The PDK used here is ASAP7 with modified .lib files: the timing, capacitance and power values were changed, while the .lef, .gds and wire RC files are unchanged. All results below are for the modified .lib, and differ from what the original PDK gives.

[src/rtl/ara_scoreboard_issuer_if.sv]
// Dispatcher/PE-facing bundle of the vector-instruction scoreboard and issuer.
// The design takes the slave modport. The dispatcher/PE side takes the master modport.
interface ara_scoreboard_issuer_if #(
  parameter int unsigned NrLanes = 4,
  parameter int unsigned NrVInsn = 8,
  parameter int unsigned NrVRegs = 32
);
  localparam int unsigned NrPEs = NrLanes + 4;
  localparam int unsigned IdW   = (NrVInsn > 1) ? $clog2(NrVInsn) : 1;
  localparam int unsigned RegW  = (NrVRegs > 1) ? $clog2(NrVRegs) : 1;

  // Request from the dispatcher
  logic                            req_valid_i;
  logic                            req_ready_o;
  logic [NrPEs-1:0]                req_pe_mask_i;
  logic [RegW-1:0]                 req_vs1_i;
  logic [RegW-1:0]                 req_vs2_i;
  logic [RegW-1:0]                 req_vd_i;
  logic                            req_use_vs1_i;
  logic                            req_use_vs2_i;
  logic                            req_use_vd_i;
  logic                            req_vm_i;

  // Issue broadcast towards the PEs
  logic                            issue_valid_o;
  logic [IdW-1:0]                  issue_id_o;
  logic [NrPEs-1:0]                issue_pe_mask_o;
  logic [NrVInsn-1:0]              hazard_vs1_o;
  logic [NrVInsn-1:0]              hazard_vs2_o;
  logic [NrVInsn-1:0]              hazard_vm_o;
  logic [NrVInsn-1:0]              hazard_vd_o;

  // PE feedback and status
  logic [NrPEs-1:0]                pe_ready_i;
  logic [NrPEs-1:0][NrVInsn-1:0]   pe_done_i;
  logic [NrVInsn-1:0]              vinsn_running_o;
  logic                            idle_o;

  modport slave (
    input  req_valid_i, req_pe_mask_i, req_vs1_i, req_vs2_i, req_vd_i,
           req_use_vs1_i, req_use_vs2_i, req_use_vd_i, req_vm_i,
           pe_ready_i, pe_done_i,
    output req_ready_o, issue_valid_o, issue_id_o, issue_pe_mask_o,
           hazard_vs1_o, hazard_vs2_o, hazard_vm_o, hazard_vd_o,
           vinsn_running_o, idle_o
  );

  modport master (
    output req_valid_i, req_pe_mask_i, req_vs1_i, req_vs2_i, req_vd_i,
           req_use_vs1_i, req_use_vs2_i, req_use_vd_i, req_vm_i,
           pe_ready_i, pe_done_i,
    input  req_ready_o, issue_valid_o, issue_id_o, issue_pe_mask_o,
           hazard_vs1_o, hazard_vs2_o, hazard_vm_o, hazard_vd_o,
           vinsn_running_o, idle_o
  );
endinterface

[src/rtl/ara_scoreboard_issuer.sv]
// Vector-instruction scoreboard and issuer.
// The block allocates instruction IDs and tracks the running bits of each PE.
// It derives RAW/WAR/WAW hazard vectors from per-register writer/reader tables.
// It broadcasts each accepted instruction to its PE subset until every PE has acknowledged.
module ara_scoreboard_issuer #(
  parameter int unsigned NrLanes = 4,
  parameter int unsigned NrVInsn = 8,
  parameter int unsigned NrVRegs = 32
) (
  input  logic                  clk_i,
  input  logic                  rst_ni,
  ara_scoreboard_issuer_if.slave bus
);
  localparam int unsigned NrPEs = NrLanes + 4;
  localparam int unsigned IdW   = (NrVInsn > 1) ? $clog2(NrVInsn) : 1;
  localparam int unsigned RegW  = (NrVRegs > 1) ? $clog2(NrVRegs) : 1;

  typedef enum logic [0:0] {
    ST_IDLE  = 1'b0,
    ST_ISSUE = 1'b1
  } state_e;

  state_e                          state_r;
  logic [NrPEs-1:0][NrVInsn-1:0]   running_r;
  logic [NrPEs-1:0][NrVInsn-1:0]   running_s;
  logic [NrVInsn-1:0]              vinsn_cur_s;
  logic [NrVInsn-1:0]              vinsn_next_s;
  logic [NrVInsn-1:0]              id_oh_s;
  logic [IdW-1:0]                  free_id_s;
  logic                            free_found_s;
  logic                            req_ready_s;
  logic                            alloc_s;
  logic                            ack_done_s;

  logic [NrVRegs-1:0][IdW-1:0]     writer_id_r;
  logic [NrVRegs-1:0][IdW-1:0]     writer_id_s;
  logic [NrVRegs-1:0]              writer_valid_r;
  logic [NrVRegs-1:0]              writer_valid_s;
  logic [NrVRegs-1:0][NrVInsn-1:0] writer_oh_s;
  logic [NrVRegs-1:0][NrVInsn-1:0] reader_r;
  logic [NrVRegs-1:0][NrVInsn-1:0] reader_live_s;
  logic [NrVRegs-1:0][NrVInsn-1:0] reader_s;

  logic [NrVInsn-1:0]              haz_vs1_s, haz_vs2_s, haz_vm_s, haz_vd_s;
  logic [NrVInsn-1:0]              haz_vs1_r, haz_vs2_r, haz_vm_r, haz_vd_r;
  logic                            issue_valid_r;
  logic [IdW-1:0]                  issue_id_r;
  logic [NrPEs-1:0]                issue_mask_r;
  logic [NrPEs-1:0]                acked_r;
  logic                            idle_r;

  // Occupancy per ID and lowest free ID (with its one-hot form)
  always_comb begin
    vinsn_cur_s  = {NrVInsn{1'b0}};
    free_found_s = 1'b0;
    free_id_s    = {IdW{1'b0}};
    id_oh_s      = {NrVInsn{1'b0}};
    for (int p = 0; p < int'(NrPEs); p++) begin
      vinsn_cur_s = vinsn_cur_s | running_r[p];
    end
    for (int i = int'(NrVInsn) - 1; i >= 0; i--) begin
      free_found_s = free_found_s | ~vinsn_cur_s[i];
      free_id_s    = vinsn_cur_s[i] ? free_id_s : IdW'(i);
    end
    for (int i = 0; i < int'(NrVInsn); i++) begin
      id_oh_s[i] = (free_id_s == IdW'(i));
    end
  end

  assign req_ready_s = (state_r == ST_IDLE) & free_found_s;
  assign alloc_s     = bus.req_valid_i & req_ready_s & (|bus.req_pe_mask_i);
  assign ack_done_s  = (((acked_r | bus.pe_ready_i) & issue_mask_r) == issue_mask_r);

  // Next running bits: retire done pulses, then add the new allocation
  always_comb begin
    running_s    = {(NrPEs*NrVInsn){1'b0}};
    vinsn_next_s = {NrVInsn{1'b0}};
    for (int p = 0; p < int'(NrPEs); p++) begin
      running_s[p] = (running_r[p] & ~bus.pe_done_i[p]) |
                     ((alloc_s & bus.req_pe_mask_i[p]) ? id_oh_s : {NrVInsn{1'b0}});
      vinsn_next_s = vinsn_next_s | running_s[p];
    end
  end

  // Pruned tables, hazard lookup and table update for the incoming instruction
  always_comb begin
    writer_oh_s    = {(NrVRegs*NrVInsn){1'b0}};
    reader_live_s  = {(NrVRegs*NrVInsn){1'b0}};
    reader_s       = {(NrVRegs*NrVInsn){1'b0}};
    writer_id_s    = {(NrVRegs*IdW){1'b0}};
    writer_valid_s = {NrVRegs{1'b0}};
    // Entries naming an instruction that is no longer running are invisible.
    for (int r = 0; r < int'(NrVRegs); r++) begin
      reader_live_s[r] = reader_r[r] & vinsn_cur_s;
      for (int i = 0; i < int'(NrVInsn); i++) begin
        writer_oh_s[r][i] = writer_valid_r[r] & (writer_id_r[r] == IdW'(i)) & vinsn_cur_s[i];
      end
    end
    haz_vs1_s = bus.req_use_vs1_i ? writer_oh_s[bus.req_vs1_i] : {NrVInsn{1'b0}};
    haz_vs2_s = bus.req_use_vs2_i ? writer_oh_s[bus.req_vs2_i] : {NrVInsn{1'b0}};
    haz_vm_s  = bus.req_vm_i ? {NrVInsn{1'b0}} : writer_oh_s[0];
    haz_vd_s  = bus.req_use_vd_i ? (writer_oh_s[bus.req_vd_i] | reader_live_s[bus.req_vd_i])
                                 : {NrVInsn{1'b0}};
    for (int r = 0; r < int'(NrVRegs); r++) begin
      writer_id_s[r]    = (alloc_s & bus.req_use_vd_i & (bus.req_vd_i == RegW'(r)))
                          ? free_id_s : writer_id_r[r];
      writer_valid_s[r] = (alloc_s & bus.req_use_vd_i & (bus.req_vd_i == RegW'(r)))
                          | (|writer_oh_s[r]);
      reader_s[r] = reader_live_s[r] |
                    ((alloc_s & ((bus.req_use_vs1_i & (bus.req_vs1_i == RegW'(r))) |
                                 (bus.req_use_vs2_i & (bus.req_vs2_i == RegW'(r))) |
                                 (~bus.req_vm_i & (r == 0))))
                     ? id_oh_s : {NrVInsn{1'b0}});
    end
  end

  // Issue FSM with registered broadcast outputs, plus scoreboard state
  always_ff @(posedge clk_i or negedge rst_ni) begin
    if (!rst_ni) begin
      state_r        <= ST_IDLE;
      running_r      <= {(NrPEs*NrVInsn){1'b0}};
      writer_id_r    <= {(NrVRegs*IdW){1'b0}};
      writer_valid_r <= {NrVRegs{1'b0}};
      reader_r       <= {(NrVRegs*NrVInsn){1'b0}};
      issue_valid_r  <= 1'b0;
      issue_id_r     <= {IdW{1'b0}};
      issue_mask_r   <= {NrPEs{1'b0}};
      acked_r        <= {NrPEs{1'b0}};
      haz_vs1_r      <= {NrVInsn{1'b0}};
      haz_vs2_r      <= {NrVInsn{1'b0}};
      haz_vm_r       <= {NrVInsn{1'b0}};
      haz_vd_r       <= {NrVInsn{1'b0}};
      idle_r         <= 1'b1;
    end else begin
      running_r      <= running_s;
      writer_id_r    <= writer_id_s;
      writer_valid_r <= writer_valid_s;
      reader_r       <= reader_s;
      idle_r         <= ~(|vinsn_next_s);
      case (state_r)
        ST_IDLE: begin
          if (alloc_s) begin
            state_r       <= ST_ISSUE;
            issue_valid_r <= 1'b1;
            issue_id_r    <= free_id_s;
            issue_mask_r  <= bus.req_pe_mask_i;
            acked_r       <= {NrPEs{1'b0}};
            haz_vs1_r     <= haz_vs1_s;
            haz_vs2_r     <= haz_vs2_s;
            haz_vm_r      <= haz_vm_s;
            haz_vd_r      <= haz_vd_s;
          end else begin
            issue_valid_r <= 1'b0;
          end
        end
        ST_ISSUE: begin
          // Dependencies that retire while the broadcast is held are released.
          haz_vs1_r <= haz_vs1_r & vinsn_next_s;
          haz_vs2_r <= haz_vs2_r & vinsn_next_s;
          haz_vm_r  <= haz_vm_r & vinsn_next_s;
          haz_vd_r  <= haz_vd_r & vinsn_next_s;
          if (ack_done_s) begin
            state_r       <= ST_IDLE;
            issue_valid_r <= 1'b0;
            acked_r       <= {NrPEs{1'b0}};
          end else begin
            acked_r <= acked_r | (bus.pe_ready_i & issue_mask_r);
          end
        end
        default: begin
          state_r       <= ST_IDLE;
          issue_valid_r <= 1'b0;
          acked_r       <= {NrPEs{1'b0}};
        end
      endcase
    end
  end

  assign bus.req_ready_o     = req_ready_s;
  assign bus.issue_valid_o   = issue_valid_r;
  assign bus.issue_id_o      = issue_id_r;
  assign bus.issue_pe_mask_o = issue_mask_r;
  assign bus.hazard_vs1_o    = haz_vs1_r;
  assign bus.hazard_vs2_o    = haz_vs2_r;
  assign bus.hazard_vm_o     = haz_vm_r;
  assign bus.hazard_vd_o     = haz_vd_r;
  assign bus.vinsn_running_o = vinsn_next_s;
  assign bus.idle_o          = idle_r;
endmodule
[src/flat_wrapper.sv]
// flat-port wrapper written by rule: the top's interface ports become plain ports
module ara_scoreboard_issuer_flat 
#(
  parameter int unsigned NrLanes = 4,
  parameter int unsigned NrVInsn = 8,
  parameter int unsigned NrVRegs = 32
)
  (clk_i, rst_ni, bus_req_valid_i, bus_req_pe_mask_i, bus_req_vs1_i, bus_req_vs2_i, bus_req_vd_i, bus_req_use_vs1_i, bus_req_use_vs2_i, bus_req_use_vd_i, bus_req_vm_i, bus_pe_ready_i, bus_pe_done_i, bus_req_ready_o, bus_issue_valid_o, bus_issue_id_o, bus_issue_pe_mask_o, bus_hazard_vs1_o, bus_hazard_vs2_o, bus_hazard_vm_o, bus_hazard_vd_o, bus_vinsn_running_o, bus_idle_o);
  ara_scoreboard_issuer_if #(.NrLanes(NrLanes), .NrVInsn(NrVInsn), .NrVRegs(NrVRegs)) bus_i ();
  input  logic clk_i;
  input  logic rst_ni;
  input wire logic [$bits(bus_i.req_valid_i)-1:0] bus_req_valid_i;
  input wire logic [$bits(bus_i.req_pe_mask_i)-1:0] bus_req_pe_mask_i;
  input wire logic [$bits(bus_i.req_vs1_i)-1:0] bus_req_vs1_i;
  input wire logic [$bits(bus_i.req_vs2_i)-1:0] bus_req_vs2_i;
  input wire logic [$bits(bus_i.req_vd_i)-1:0] bus_req_vd_i;
  input wire logic [$bits(bus_i.req_use_vs1_i)-1:0] bus_req_use_vs1_i;
  input wire logic [$bits(bus_i.req_use_vs2_i)-1:0] bus_req_use_vs2_i;
  input wire logic [$bits(bus_i.req_use_vd_i)-1:0] bus_req_use_vd_i;
  input wire logic [$bits(bus_i.req_vm_i)-1:0] bus_req_vm_i;
  input wire logic [$bits(bus_i.pe_ready_i)-1:0] bus_pe_ready_i;
  input wire logic [$bits(bus_i.pe_done_i)-1:0] bus_pe_done_i;
  output wire logic [$bits(bus_i.req_ready_o)-1:0] bus_req_ready_o;
  output wire logic [$bits(bus_i.issue_valid_o)-1:0] bus_issue_valid_o;
  output wire logic [$bits(bus_i.issue_id_o)-1:0] bus_issue_id_o;
  output wire logic [$bits(bus_i.issue_pe_mask_o)-1:0] bus_issue_pe_mask_o;
  output wire logic [$bits(bus_i.hazard_vs1_o)-1:0] bus_hazard_vs1_o;
  output wire logic [$bits(bus_i.hazard_vs2_o)-1:0] bus_hazard_vs2_o;
  output wire logic [$bits(bus_i.hazard_vm_o)-1:0] bus_hazard_vm_o;
  output wire logic [$bits(bus_i.hazard_vd_o)-1:0] bus_hazard_vd_o;
  output wire logic [$bits(bus_i.vinsn_running_o)-1:0] bus_vinsn_running_o;
  output wire logic [$bits(bus_i.idle_o)-1:0] bus_idle_o;
  assign bus_i.req_valid_i = bus_req_valid_i;
  assign bus_i.req_pe_mask_i = bus_req_pe_mask_i;
  assign bus_i.req_vs1_i = bus_req_vs1_i;
  assign bus_i.req_vs2_i = bus_req_vs2_i;
  assign bus_i.req_vd_i = bus_req_vd_i;
  assign bus_i.req_use_vs1_i = bus_req_use_vs1_i;
  assign bus_i.req_use_vs2_i = bus_req_use_vs2_i;
  assign bus_i.req_use_vd_i = bus_req_use_vd_i;
  assign bus_i.req_vm_i = bus_req_vm_i;
  assign bus_i.pe_ready_i = bus_pe_ready_i;
  assign bus_i.pe_done_i = bus_pe_done_i;
  assign bus_req_ready_o = bus_i.req_ready_o;
  assign bus_issue_valid_o = bus_i.issue_valid_o;
  assign bus_issue_id_o = bus_i.issue_id_o;
  assign bus_issue_pe_mask_o = bus_i.issue_pe_mask_o;
  assign bus_hazard_vs1_o = bus_i.hazard_vs1_o;
  assign bus_hazard_vs2_o = bus_i.hazard_vs2_o;
  assign bus_hazard_vm_o = bus_i.hazard_vm_o;
  assign bus_hazard_vd_o = bus_i.hazard_vd_o;
  assign bus_vinsn_running_o = bus_i.vinsn_running_o;
  assign bus_idle_o = bus_i.idle_o;
  ara_scoreboard_issuer #(.NrLanes(NrLanes), .NrVInsn(NrVInsn), .NrVRegs(NrVRegs)) u_core (.clk_i(clk_i), .rst_ni(rst_ni), .bus(bus_i));
endmodule
[config.mk]
export PLATFORM = asap7
export DESIGN_NAME = ara_scoreboard_issuer_flat
export DESIGN_NICKNAME = d
export VERILOG_FILES = /design/src/rtl/ara_scoreboard_issuer_if.sv /design/src/rtl/ara_scoreboard_issuer.sv /design/src/flat_wrapper.sv
export SDC_FILE = /design/constraint.sdc
export NUM_CORES = 2
export LEC_CHECK = 0
export ABC_AREA = 1
export ABC_CLOCK_PERIOD_IN_PS = 490
export BUFFER_PORTS_ARGS = -buffer_cell BUFx2_ASAP7_75t_R
export CAP_MARGIN = 10
export CORE_ASPECT_RATIO = 1.75
export CORE_UTILIZATION = 55
export CORNER = TC
export DETAILED_ROUTE_END_ITERATION = 8
export PLACE_DENSITY = 0.77
export SYNTH_ARGS = -nofsm -noshare
export SYNTH_HDL_FRONTEND = slang
export SYNTH_SLANG_ARGS = --single-unit
export TC_NLDM_LIB_FILES = /design/modified/asap7sc7p5t_AO_RVT_TT_nldm_211120.lib /design/modified/asap7sc7p5t_INVBUF_RVT_TT_nldm_220122.lib /design/modified/asap7sc7p5t_OA_RVT_TT_nldm_211120.lib /design/modified/asap7sc7p5t_SIMPLE_RVT_TT_nldm_211120.lib /design/modified/asap7sc7p5t_SEQ_RVT_TT_nldm_220123.lib
[constraint.sdc]
# times in ps, capacitances in fF
create_clock -name clk_i -period 490 [get_ports clk_i]
set_clock_uncertainty 10 [all_clocks]
set_input_delay 73.5 -clock clk_i [delete_from_list [all_inputs] [get_ports clk_i]]
set_output_delay 73.5 -clock clk_i [all_outputs]
set_load 5 [all_outputs]
[asap7_excerpts/config.mk]
# Some lines of asap7/config.mk
# A value set with ?= is a default, which the design's own settings replace.
export DONT_USE_CELLS          = *x1p*_ASAP7* *xp*_ASAP7*
export DONT_USE_CELLS          += SDF* ICG*
export MIN_ROUTING_LAYER       ?= M2
export MIN_CLK_ROUTING_LAYER   ?= M4
export MAX_ROUTING_LAYER       ?= M7
[asap7_excerpts/tech.lef]
# Some lines of asap7/lef/asap7_tech_1x_201209.lef
LAYER M1
  TYPE ROUTING ;
  DIRECTION VERTICAL ;
  PITCH 0.036 ;
  WIDTH 0.018 ;
END M1
LAYER M2
  TYPE ROUTING ;
  DIRECTION HORIZONTAL ;
  WIDTH 0.018 ;
  PITCH 0.045 0.036 ;
END M2
LAYER M3
  TYPE ROUTING ;
  DIRECTION VERTICAL ;
  PITCH 0.036 ;
  WIDTH 0.018 ;
END M3
LAYER M4
  TYPE ROUTING ;
  DIRECTION HORIZONTAL ;
  PITCH 0.048 ;
  WIDTH 0.024 ;
END M4
LAYER M5
  TYPE ROUTING ;
  DIRECTION VERTICAL ;
  PITCH 0.048 ;
  WIDTH 0.024 ;
END M5
LAYER M6
  TYPE ROUTING ;
  DIRECTION HORIZONTAL ;
  PITCH 0.064 ;
  WIDTH 0.032 ;
END M6
LAYER M7
  TYPE ROUTING ;
  DIRECTION VERTICAL ;
  PITCH 0.064 ;
  WIDTH 0.032 ;
  TYPE ROUTING ;
  DIRECTION VERTICAL ;
END M7
# Some lines of asap7/lef/asap7sc7p5t_28_R_1x_220121a.lef
SITE asap7sc7p5t
  CLASS CORE ;
  SIZE 0.054 BY 0.270 ;
END asap7sc7p5t
[asap7_excerpts/setRC.tcl]
# Some lines of asap7/setRC.tcl
# Resistance in kohm and capacitance in fF, per um of wire. Final timing uses extracted values instead.
set_layer_rc -layer M2 -resistance 4.62311E-02 -capacitance 1.84542E-01
set_layer_rc -layer M3 -resistance 3.63251E-02 -capacitance 1.53955E-01
set_layer_rc -layer M4 -resistance 2.03083E-02 -capacitance 1.89434E-01
set_layer_rc -layer M5 -resistance 1.93005E-02 -capacitance 1.71593E-01
set_layer_rc -layer M6 -resistance 1.18619E-02 -capacitance 1.76146E-01
set_layer_rc -layer M7 -resistance 1.25311E-02 -capacitance 1.47030E-01
set_wire_rc -signal -resistance 3.23151E-02 -capacitance 1.73323E-01
set_wire_rc -clock -resistance 5.13971E-02 -capacitance 1.44549E-01
[asap7_excerpts/modified/cells.lib]
/* Modified .lib (not the original ASAP7 values) */
/* Excerpt of the modified library that the flow read. Cells: for some kinds of gate, the type with
   the most total area after synthesis. Some cells of the worst setup path after synthesis are
   included. Some of that path's arcs have their delay table, with only the index points near the
   path's slews and loads. Of an arc's conditions, only those that set its delay on the path are
   kept. Further tables are examples, with their first few index points only. Units and nominal
   conditions, the same in each file, are given once. Other cells, attributes and tables are
   omitted. */
/* /design/modified/asap7sc7p5t_AO_RVT_TT_nldm_211120.lib (modified) */
library (asap7sc7p5t_AO_RVT_TT_nldm_211120) {
  delay_model : table_lookup;
  capacitive_load_unit (1,ff);
  leakage_power_unit : "1pW";
  time_unit : "1ps";
  voltage_unit : "1V";
  input_threshold_pct_fall : 50;
  input_threshold_pct_rise : 50;
  nom_voltage : 0.7;
  output_threshold_pct_fall : 50;
  output_threshold_pct_rise : 50;
  slew_lower_threshold_pct_fall : 10;
  slew_lower_threshold_pct_rise : 10;
  slew_upper_threshold_pct_fall : 90;
  slew_upper_threshold_pct_rise : 90;
  lu_table_template (delay_template_7x7_x1) {
    variable_1 : input_net_transition;
    variable_2 : total_output_net_capacitance;
  }
  power_lut_template (power_template_7x7_x1) {
    variable_1 : input_transition_time;
    variable_2 : total_output_net_capacitance;
  }
  cell (AO21x1_ASAP7_75t_R) {
    area : 0.08748;
    leakage_power () {
      value : 61.8798;
    }
    pin (Y) {
      direction : output;
      function : "(A1 * A2) + (B)";
      internal_power () {
        related_pin : "B";
        when : "(!A1 * !A2)";
        rise_power (power_template_7x7_x1) {
          index_1 ("5, 10");
          index_2 ("0.72, 1.44");
          values ( \
            "0.0950077, 0.0988184", \
            "0.0910973, 0.0946928" \
          );
        }
      }
    }
    pin (A1) {
      direction : input;
      capacitance : 0.594947;
    }
    pin (A2) {
      direction : input;
      capacitance : 0.609921;
    }
    pin (B) {
      direction : input;
      capacitance : 0.610689;
    }
  }
  cell (AOI21x1_ASAP7_75t_R) {
    area : 0.11664;
    pin (Y) {
      direction : output;
      function : "(!A1 * !B) + (!A2 * !B)";
      timing () {
        related_pin : "A2";
        timing_sense : negative_unate;
        timing_type : combinational;
        cell_fall (delay_template_7x7_x1) {
          index_1 ("20, 40");
          index_2 ("5.76, 11.52");
          values ( \
            "33.4631, 54.6017", \
            "39.6487, 60.8134" \
          );
        }
      }
    }
    pin (A1) {
      direction : input;
      capacitance : 1.1904;
    }
    pin (A2) {
      direction : input;
      capacitance : 1.03072;
    }
    pin (B) {
      direction : input;
      capacitance : 1.21378;
    }
  }
}
/* /design/modified/asap7sc7p5t_INVBUF_RVT_TT_nldm_220122.lib (modified) */
library (asap7sc7p5t_INVBUF_RVT_TT_nldm_211120) {
  lu_table_template (delay_template_7x7_x1) {
    variable_1 : input_net_transition;
    variable_2 : total_output_net_capacitance;
  }
  cell (BUFx2_ASAP7_75t_R) {
    area : 0.0729;
    leakage_power () {
      value : 61.3917;
    }
    pin (Y) {
      direction : output;
      function : "A";
      timing () {
        related_pin : "A";
        timing_sense : positive_unate;
        timing_type : combinational;
        cell_rise (delay_template_7x7_x1) {
          index_1 ("5, 10");
          index_2 ("1.44, 2.88");
          values ( \
            "18.3388, 21.9293", \
            "20.2639, 23.7789" \
          );
        }
      }
    }
    pin (A) {
      direction : input;
      capacitance : 0.502222;
    }
  }
  cell (INVx1_ASAP7_75t_R) {
    area : 0.04374;
    leakage_power () {
      value : 30.6953;
    }
    pin (Y) {
      direction : output;
      function : "!A";
    }
    pin (A) {
      direction : input;
      capacitance : 0.495942;
    }
  }
  cell (INVx2_ASAP7_75t_R) {
    area : 0.05832;
    pin (Y) {
      direction : output;
      function : "!A";
      timing () {
        related_pin : "A";
        timing_sense : negative_unate;
        timing_type : combinational;
        cell_fall (delay_template_7x7_x1) {
          index_1 ("20, 40");
          index_2 ("5.76, 11.52, 23.04");
          values ( \
            "18.2878, 27.7034, 46.6036", \
            "24.4738, 35.1107, 53.9263" \
          );
        }
      }
    }
    pin (A) {
      direction : input;
      capacitance : 0.954248;
    }
  }
}
/* /design/modified/asap7sc7p5t_OA_RVT_TT_nldm_211120.lib (modified) */
library (asap7sc7p5t_OA_RVT_TT_nldm_211120) {
  lu_table_template (delay_template_7x7_x1) {
    variable_1 : input_net_transition;
    variable_2 : total_output_net_capacitance;
  }
  cell (OAI21x1_ASAP7_75t_R) {
    area : 0.11664;
    leakage_power () {
      value : 84.051;
    }
    pin (Y) {
      direction : output;
      function : "(!A1 * !A2) + (!B)";
      timing () {
        related_pin : "B";
        timing_sense : negative_unate;
        timing_type : combinational;
        when : "(!A1 * A2)";
        cell_fall (delay_template_7x7_x1) {
          index_1 ("40, 80, 160");
          index_2 ("1.44, 2.88");
          values ( \
            "19.8324, 25.5637", \
            "25.847, 33.642", \
            "33.6338, 43.9739" \
          );
        }
      }
    }
    pin (A1) {
      direction : input;
      capacitance : 1.20139;
    }
    pin (A2) {
      direction : input;
      capacitance : 1.0287;
    }
    pin (B) {
      direction : input;
      capacitance : 1.35075;
    }
  }
}
/* /design/modified/asap7sc7p5t_SIMPLE_RVT_TT_nldm_211120.lib (modified) */
library (asap7sc7p5t_SIMPLE_RVT_TT_nldm_211120) {
  lu_table_template (delay_template_7x7_x1) {
    variable_1 : input_net_transition;
    variable_2 : total_output_net_capacitance;
  }
  power_lut_template (power_template_7x7_x1) {
    variable_1 : input_transition_time;
    variable_2 : total_output_net_capacitance;
  }
  cell (AND2x2_ASAP7_75t_R) {
    area : 0.08748;
    leakage_power () {
      value : 64.408;
    }
    pin (Y) {
      direction : output;
      function : "(A * B)";
      timing () {
        related_pin : "A";
        timing_sense : positive_unate;
        timing_type : combinational;
        cell_rise (delay_template_7x7_x1) {
          index_1 ("5, 10");
          index_2 ("1.44, 2.88, 5.76");
          values ( \
            "24.1346, 28.585, 36.3171", \
            "25.639, 30.076, 37.8379" \
          );
        }
      }
    }
    pin (A) {
      direction : input;
      capacitance : 0.502659;
    }
    pin (B) {
      direction : input;
      capacitance : 0.547375;
    }
  }
  cell (NAND2x1_ASAP7_75t_R) {
    area : 0.08748;
    leakage_power () {
      value : 48.3548;
    }
    pin (Y) {
      direction : output;
      function : "(!A) + (!B)";
      internal_power () {
        related_pin : "B";
        rise_power (power_template_7x7_x1) {
          index_1 ("5, 10, 20");
          index_2 ("0.72, 1.44, 2.88");
          values ( \
            "0.151238, 0.157254, 0.162127", \
            "0.145288, 0.150002, 0.155454", \
            "0.139402, 0.142989, 0.148422" \
          );
        }
      }
    }
    pin (A) {
      direction : input;
      capacitance : 0.901067;
    }
    pin (B) {
      direction : input;
      capacitance : 0.901201;
    }
  }
  cell (NAND3x2_ASAP7_75t_R) {
    area : 0.2916;
    pin (Y) {
      direction : output;
      function : "(!A) + (!B) + (!C)";
      timing () {
        related_pin : "A";
        timing_sense : negative_unate;
        timing_type : combinational;
        cell_rise (delay_template_7x7_x1) {
          index_1 ("40, 80");
          index_2 ("2.88, 5.76, 11.52, 23.04");
          values ( \
            "29.0166, 37.6151, 51.6402, 79.376", \
            "39.4374, 51.0235, 68.9302, 97.3562" \
          );
        }
      }
    }
    pin (A) {
      direction : input;
      capacitance : 2.40589;
    }
    pin (B) {
      direction : input;
      capacitance : 2.35178;
    }
    pin (C) {
      direction : input;
      capacitance : 2.17005;
    }
  }
  cell (NOR2x1_ASAP7_75t_R) {
    area : 0.08748;
    leakage_power () {
      value : 39.3901;
    }
    pin (Y) {
      direction : output;
      function : "(!A * !B)";
      timing () {
        related_pin : "B";
        timing_sense : negative_unate;
        timing_type : combinational;
        cell_rise (delay_template_7x7_x1) {
          index_1 ("20, 40");
          index_2 ("1.44, 2.88, 5.76");
          values ( \
            "20.8893, 28.5424, 43.4236", \
            "26.9463, 36.776, 52.0704" \
          );
        }
      }
    }
    pin (A) {
      direction : input;
      capacitance : 1.0314;
    }
    pin (B) {
      direction : input;
      capacitance : 1.0477;
    }
  }
  cell (OR3x1_ASAP7_75t_R) {
    area : 0.08748;
    leakage_power () {
      value : 50.3811;
    }
    pin (Y) {
      direction : output;
      function : "(A) + (B) + (C)";
      timing () {
        related_pin : "A";
        timing_sense : positive_unate;
        timing_type : combinational;
        cell_rise (delay_template_7x7_x1) {
          index_1 ("5, 10, 20");
          index_2 ("0.72, 1.44, 2.88");
          values ( \
            "13.8369, 17.0196, 23.0679", \
            "15.5796, 18.7563, 24.8142", \
            "18.5696, 21.754, 27.8185" \
          );
        }
      }
    }
    pin (A) {
      direction : input;
      capacitance : 0.709811;
    }
    pin (B) {
      direction : input;
      capacitance : 0.663674;
    }
    pin (C) {
      direction : input;
      capacitance : 0.664018;
    }
  }
  cell (TIEHIx1_ASAP7_75t_R) {
    area : 0.04374;
    leakage_power () {
      value : 0.534868;
    }
    pin (H) {
      direction : output;
      function : "1";
    }
  }
}
/* /design/modified/asap7sc7p5t_SEQ_RVT_TT_nldm_220123.lib (modified) */
library (asap7sc7p5t_SEQ_RVT_TT_nldm_220123) {
  lu_table_template (delay_template_7x7) {
    variable_1 : input_net_transition;
    variable_2 : total_output_net_capacitance;
  }
  power_lut_template (passive_power_template_7x1) {
    variable_1 : input_transition_time;
  }
  cell (DFFASRHQNx1_ASAP7_75t_R) {
    area : 0.37908;
    leakage_power () {
      value : 129.85;
    }
    pin (QN) {
      direction : output;
      function : "IQN";
      timing () {
        related_pin : "CLK";
        timing_sense : non_unate;
        timing_type : rising_edge;
        cell_fall (delay_template_7x7) {
          index_1 ("5, 10, 20");
          index_2 ("0.72, 1.44, 2.88");
          values ( \
            "54.9321, 61.0397, 70.5769", \
            "56.7292, 62.8508, 72.3927", \
            "60.2545, 66.3777, 75.9215" \
          );
        }
      }
    }
    pin (CLK) {
      direction : input;
      capacitance : 0.527705;
      internal_power () {
        when : "(!D * !RESETN * !SETN * !QN)";
        rise_power (passive_power_template_7x1) {
          index_1 ("5, 10");
          values ( \
            "0.234972, 0.232415" \
          );
        }
      }
    }
    pin (D) {
      direction : input;
      capacitance : 0.640314;
    }
    pin (RESETN) {
      direction : input;
      capacitance : 0.843361;
    }
    pin (SETN) {
      direction : input;
      capacitance : 1.23057;
    }
    ff (IQN,IQNN) {
      clear : "!SETN";
      clocked_on : "CLK";
      next_state : "!D";
      preset : "!RESETN";
    }
  }
}
Results with the modified .lib:
======== Word-level counts from Yosys, hierarchy flattened ========
Index checks and enable logic that the tools add are counted.
storage, ports and cells
  output and inout bits ................... 54
  register bits ........................... 502
  logic and storage cells ................. 1,406
  input port bits ......................... 102
operators by class
  reductions and logical operators ........ 71
  bitwise logic cells ..................... 846
  order comparisons ....................... 3
  multiplexer cells ....................... 76
  equality and inequality tests ........... 327
operators with widths
  operator                                                              count
  1-bit bitwise AND                                                     652
  8-bit OR                                                              57
  8-bit 2-to-1 mux                                                      54
  3-bit == test, second input constant                                  132
  8-bit bitwise AND                                                     46
  8-bit OR reduction                                                    34
  5-bit == test, second input constant                                  48
  3-bit by 2-bit == test with 1-bit output, second input constant       66
  8-bit binary-select mux with 5-bit select                             4
  5-bit by 4-bit == test with 1-bit output, second input constant       24
  3-bit by 1-bit == test with 1-bit output, second input constant       33
  3-bit zero test                                                       33
  8-bit one-hot mux with 2 select lines                                 5
  1-bit OR                                                              72
  8-bit inverter                                                        8
  5-bit by 3-bit == test with 1-bit output, second input constant       12
  5-bit by 2-bit == test with 1-bit output, second input constant       6
  3-bit 2-to-1 mux                                                      8
  5-bit by 6-bit < comparator with 1-bit output, second input constant  3
  5-bit by 1-bit == test with 1-bit output, second input constant       3
  5-bit zero test                                                       3
  1-bit inverter                                                        11
  8-bit == test                                                         1
  1-bit one-hot mux with 2 select lines                                 2
  other kinds (4)                                                       6

======== Longest topological paths before layout ========
  word-level depth ........................ 30
  depth in mapped cells ................... 18
  mapped depth without buffers ............ 17

======== Worst setup path before layout ========
Ideal clock, no wire load.
  path type ............................... flip-flop to output port
  start point ............................. register u_core.running_r[53] in the netlist's numbering
  end point ............................... output port bus_vinsn_running_o[5]
  buffers on the path ..................... 0
  arrival time ............................ 485.1 ps
  path slack .............................. -78.6 ps
  cell stages (with the launch flop) ...... 15
  path through ............................ DFFASRHQNx1 NAND2x1 NOR2x2 NAND2x2 OAI21x1 INVx1 OAI21x1 NAND2x2 AOI21x1 NAND3x2 OAI22x1 NOR2x1 NAND2x1 NOR2x1 INVx2
RTL lines
  item                    RTL line                      RTL
  start, declared         ara_scoreboard_issuer.sv:24   logic [NrPEs-1:0][NrVInsn-1:0] running_r;
  start signal, assigned  ara_scoreboard_issuer.sv:121  running_r <= {(NrPEs*NrVInsn){1'b0}};
  start signal, assigned  ara_scoreboard_issuer.sv:135  running_r <= running_s;
  end, declared           flat_wrapper.sv:31            output wire logic [$bits(bus_i.vinsn_running_o)-1:0] bus_vinsn_running_o;

======== Use of the excerpt's cells after synthesis ========
instances and area
  library cell      count  area (um^2)
  DFFASRHQNx1       502    190.298
  AO21x1            478    41.815
  NAND2x1           474    41.466
  INVx1             786    34.380
  OAI21x1           266    31.026
  OR3x1             343    30.006
  NOR2x1            242    21.170
  BUFx2             256    18.662
  AND2x2            159    13.909
  AOI21x1           37     4.316
  NAND3x2           13     3.791
  INVx2             3      0.175
  TIEHIx1           1      0.044
  other types (23)  942    111.377
  all cells         4,502  542.434

======== Slew, load and delay along the worst setup path after synthesis ========
Ideal clock, no wire load.
start of the path
  path type ............................... flip-flop to output port
  launch clock arrival .................... 0.0 ps
arcs
  library cell  arc      transitions  slew at the input (ps)  output load (fF)  arc delay (ps)  output arrival (ps)
  DFFASRHQNx1   CLK->QN  rise->fall   0.0                     2.06              63.4            63.4
  NAND2x1       A->Y     fall->rise   33.9                    2.11              31.4            94.7
  NOR2x2        B->Y     rise->fall   35.8                    6.87              35.6            130.3
  NAND2x2       A->Y     fall->rise   42.9                    4.69              36.1            166.4
  OAI21x1       B->Y     rise->fall   40.6                    2.43              23.9            190.3
  INVx1         A->Y     fall->rise   27.6                    1.03              15.1            205.4
  OAI21x1       A2->Y    rise->fall   17.0                    1.86              14.3            219.7
  NAND2x2       B->Y     fall->rise   24.0                    4.61              25.9            245.6
  AOI21x1       A2->Y    rise->fall   39.7                    7.79              47.0            292.6
  NAND3x2       A->Y     fall->rise   77.4                    9.49              61.6            354.2
  OAI22x1       A1->Y    rise->fall   72.3                    1.67              28.1            382.3
  NOR2x1        A->Y     fall->rise   33.4                    0.90              21.9            404.2
  NAND2x1       B->Y     rise->fall   24.4                    4.13              27.0            431.2
  NOR2x1        B->Y     fall->rise   36.9                    1.86              28.7            459.9
  INVx2         A->Y     rise->fall   36.0                    6.86              25.2            485.1
at the end point
  arrival time ............................ 485.1 ps
  required time ........................... 406.5 ps
  path slack .............................. -78.6 ps

Results with the modified .lib:
==> metrics.txt <==
gr ovfl total 0; final setup vio count 184; clock power share 16.6%; Net Sw Frac between 50 and 60%; maximum clock frequency 1490 MHz; CTS Buf Count 27; GRT Util Overall 22.6%; CTS max path bufs 3; Clk Latency, worst-skew pair 114 ps; Post-synth top cells INVx1 (786), DFFASRHQNx1 (502), AO21x1 (478); maximum fanout along the worst path 5; largest net degree at the start of global routing 69; crit end category primary output; critical path, cell by cell NAND2x1, NOR2x1, NAND2x1, NAND2x1, NOR2x1, AOI21x1, BUFx6f, NAND3x2, BUFx6f, OAI21x1, NOR2x1, NAND2x2, NOR2x2, INVx3, BUFx3; fin. max-slew vios 0; Startpoint Class flop; Placed Cells 6051; Die Height 43.5 um; failing checks negative setup slack; Tmin final 673 ps; status finished, violations left; Rows 153; top post-synthesis cells by area DFFASRHQNx1 (35%), AO21x1 (7.7%), NAND2x1 (7.6%), INVx1 (6.3%), OAI21x1 (5.7%); Worst Tran Pin Value 198 ps; CP required 407 ps; I/O Buffers 155; CP peak stage delay 71 ps; Post-synth ARST share 100%; slowest cell on the critical path DFFASRHQNx1; most frequent cell after synthesis INVx1; Synth warnings 1; core area 979 sq um; DP HPWL 16.9 mm; Nets 6027; final WL roughly 22 mm; ys flop type DFFASRHQNx1; GRT Max-Usage Layer M3; synth unique cells 36; post-route setup slack -183 ps; final-report hold violation count 0; M4 Usage GRT 5.42%; buffers and inverters on the worst path 4; WL per Instance ~3.6 um; # diodes 0; synthesized cell area between 500 and 600 sq um; Seq cells post-synth 502; ratio of cells with drive above 1 in the final layout ~29%; critical path class flop to primary output; Initial Util 55.4%; post-synth top area share 35.1%; root buf cell BUFx8; Die Area approximately 1100 sq um; RSZ-0062 raised after global routing true; gpl congestion 0.823; Final period util 137%; vias in the first global route 47395; Clock Pin Slew Worst Setup and Hold Paths approximately 20 ps; area grow syn2layout 26.7%; Power Density ~8600 nW/um^2; slew margin rel. 38.2%; Post-Syn Area per Cell 0.120 sq um; Finished Layout Cells 6250; Pwr Total 5900 uW; drt first pass iters 6; sequential power share 16.8%; io pins ~160; Peak VDD IR between 9 and 10 mV; GRT M2 Usage 36.6%; Logic pwr share 66.6%; critical path data arrival time between 500 and 600 ps; register area share after synthesis 35.1%; Post-Syn Instances 4502; switching pwr 3160 uW; global-route M3 utilization 47.7%; Routed Antenna Nets 0; drt via density 8.57; CTS tree built; hold crit path type input pin to asynchronous set/reset pin; # DRC 0; TritonCTS Sinks about 500; Max Cap Violations 0; CP top delay family simple AND/OR/NAND/NOR gates; Internal approximately 2700 uW; total number of vias ~54000; Synth area leader DFFASRHQNx1; initial DRC count around 1400; Fill cells 4873; Leakage 0.315 uW; first-pass GRT wire length approximately 30 mm; H-tree levels 1; Die Wd 25.7 um
==> worst min-delay path, delay by kind of cell <==
| family | cells | cell delay (ps) |
|---|---|---|
| buffers and inverters | 4 | 82 |
==> layout by cell type, fill, tap and decap left out, drive strengths merged <==
cell	n
INV	799
AO32	233
AOI221	7
OAI21	266
BUF	1195
OA211	1
NAND2	493
AOI211	4
AOI21	37
DFFASRHQN	502
OR4	43
NOR2	253
TIEHI	502
AO22	177
OR5	21
AO221	8
NOR3	6
OR3	343
OA21	80
AO21	478
NAND3	45
AND5	8
OR2	66
AOI22	1
OAI22	91
AND3	105
AND2	159
AND4	21
==> repair_timing <==
item,4_1_cts,5_1_grt
setup buffers,29,38
cloned,10,1
hold buffers,81,0
endpoints found under the setup margin,177,220
pin swaps,67,86
endpoints found under the hold margin,128,0
==> metrics by stage <==
step	setup WS, ps	cell area, sq um	TNS, ps	hold WS, ps	util (%)
2_1_floorplan	-74.7	568	-1072	35.5	-
3_5_place_dp	-62.7	651	-5267	50.6	66.5
3_3_place_gp	-55.6	651	-4346	49.5	66.5
5_1_grt	-201	687	-6275	6.07	70.2
6_report	-183	687	-5358	8.18	70.2
4_1_cts	-174	680	-3000	2.82	69.4
==> layout make-up <==
class | instances | area, sq um | area share (%)
repair buffers | 1154 | 111 | 16.2
inverters | 792 | 36.4 | 5.30
multi-input cells | 2946 | 307 | 44.7
tie cells | 502 | 22.0 | 3.20
well taps | 306 | 8.92 | 1.30
flip-flops and latches | 502 | 190 | 27.7
clock buffers | 41 | 10.8 | 1.58
clock inverters | 7 | 0.656 | 0.0955
==> power by group through the flow <==
stage	Combinational, uW	Sequential, uW	Clock (uW)
floorplan	2220	998	0
global placement	3340	1010	0
detailed placement	3370	1010	0
CTS	3660	988	967
global route	3970	1000	1000
finish	3930	992	978
==> flip-flops by register name, indices dropped and copies added (netlist names) <==
name and flops:
u_core.bus.issue_valid_o 1, u_core.writer_id_r 96, u_core.reader_r 256, u_core.running_r 64, u_core.acked_r 8, u_core.bus.hazard_vm_o 8
u_core.bus.issue_id_o 3, u_core.writer_valid_r 32, u_core.bus.idle_o 1, u_core.bus.hazard_vs2_o 8, u_core.bus.hazard_vd_o 8, u_core.bus.issue_pe_mask_o 8
u_core.state_r 1, u_core.bus.hazard_vs1_o 8
==> final timing paths <==
check	startpoint	slack (ps)	end	cells past startpoint
hold / removal	rst_ni	8	u_core.bus.idle_o	4
setup reg to reg	u_core.running_r[57]	-84	u_core.bus.idle_o	21
setup / recovery	u_core.running_r[59]	-183	bus_vinsn_running_o[1]	15
max in group asynchronous	rst_ni	336	u_core.reader_r[240]	5
hold reg to reg	u_core.bus.issue_pe_mask_o[7]	51	u_core.bus.issue_pe_mask_o[7]	1
min in group clk_i	bus_pe_ready_i[0]	12	u_core.acked_r[0]	4
==> routing by layer <==
metal,routed length (um),part of all wire (%)
M2,4440,20
M3,10900,49
M4,3210,14
M5,3240,15
M6,49,0.22
M7,390,1.8
==> kinds of logic after synthesis <==
| kind of cell | synth area share [%] |
|---|---|
| flops | 35.1 |
| compound gates | 28.1 |
| other cells | 0.00806 |
| simple gates | 26.7 |
| buf+inv | 10.0 |
(Power assumes the default switching activity.)
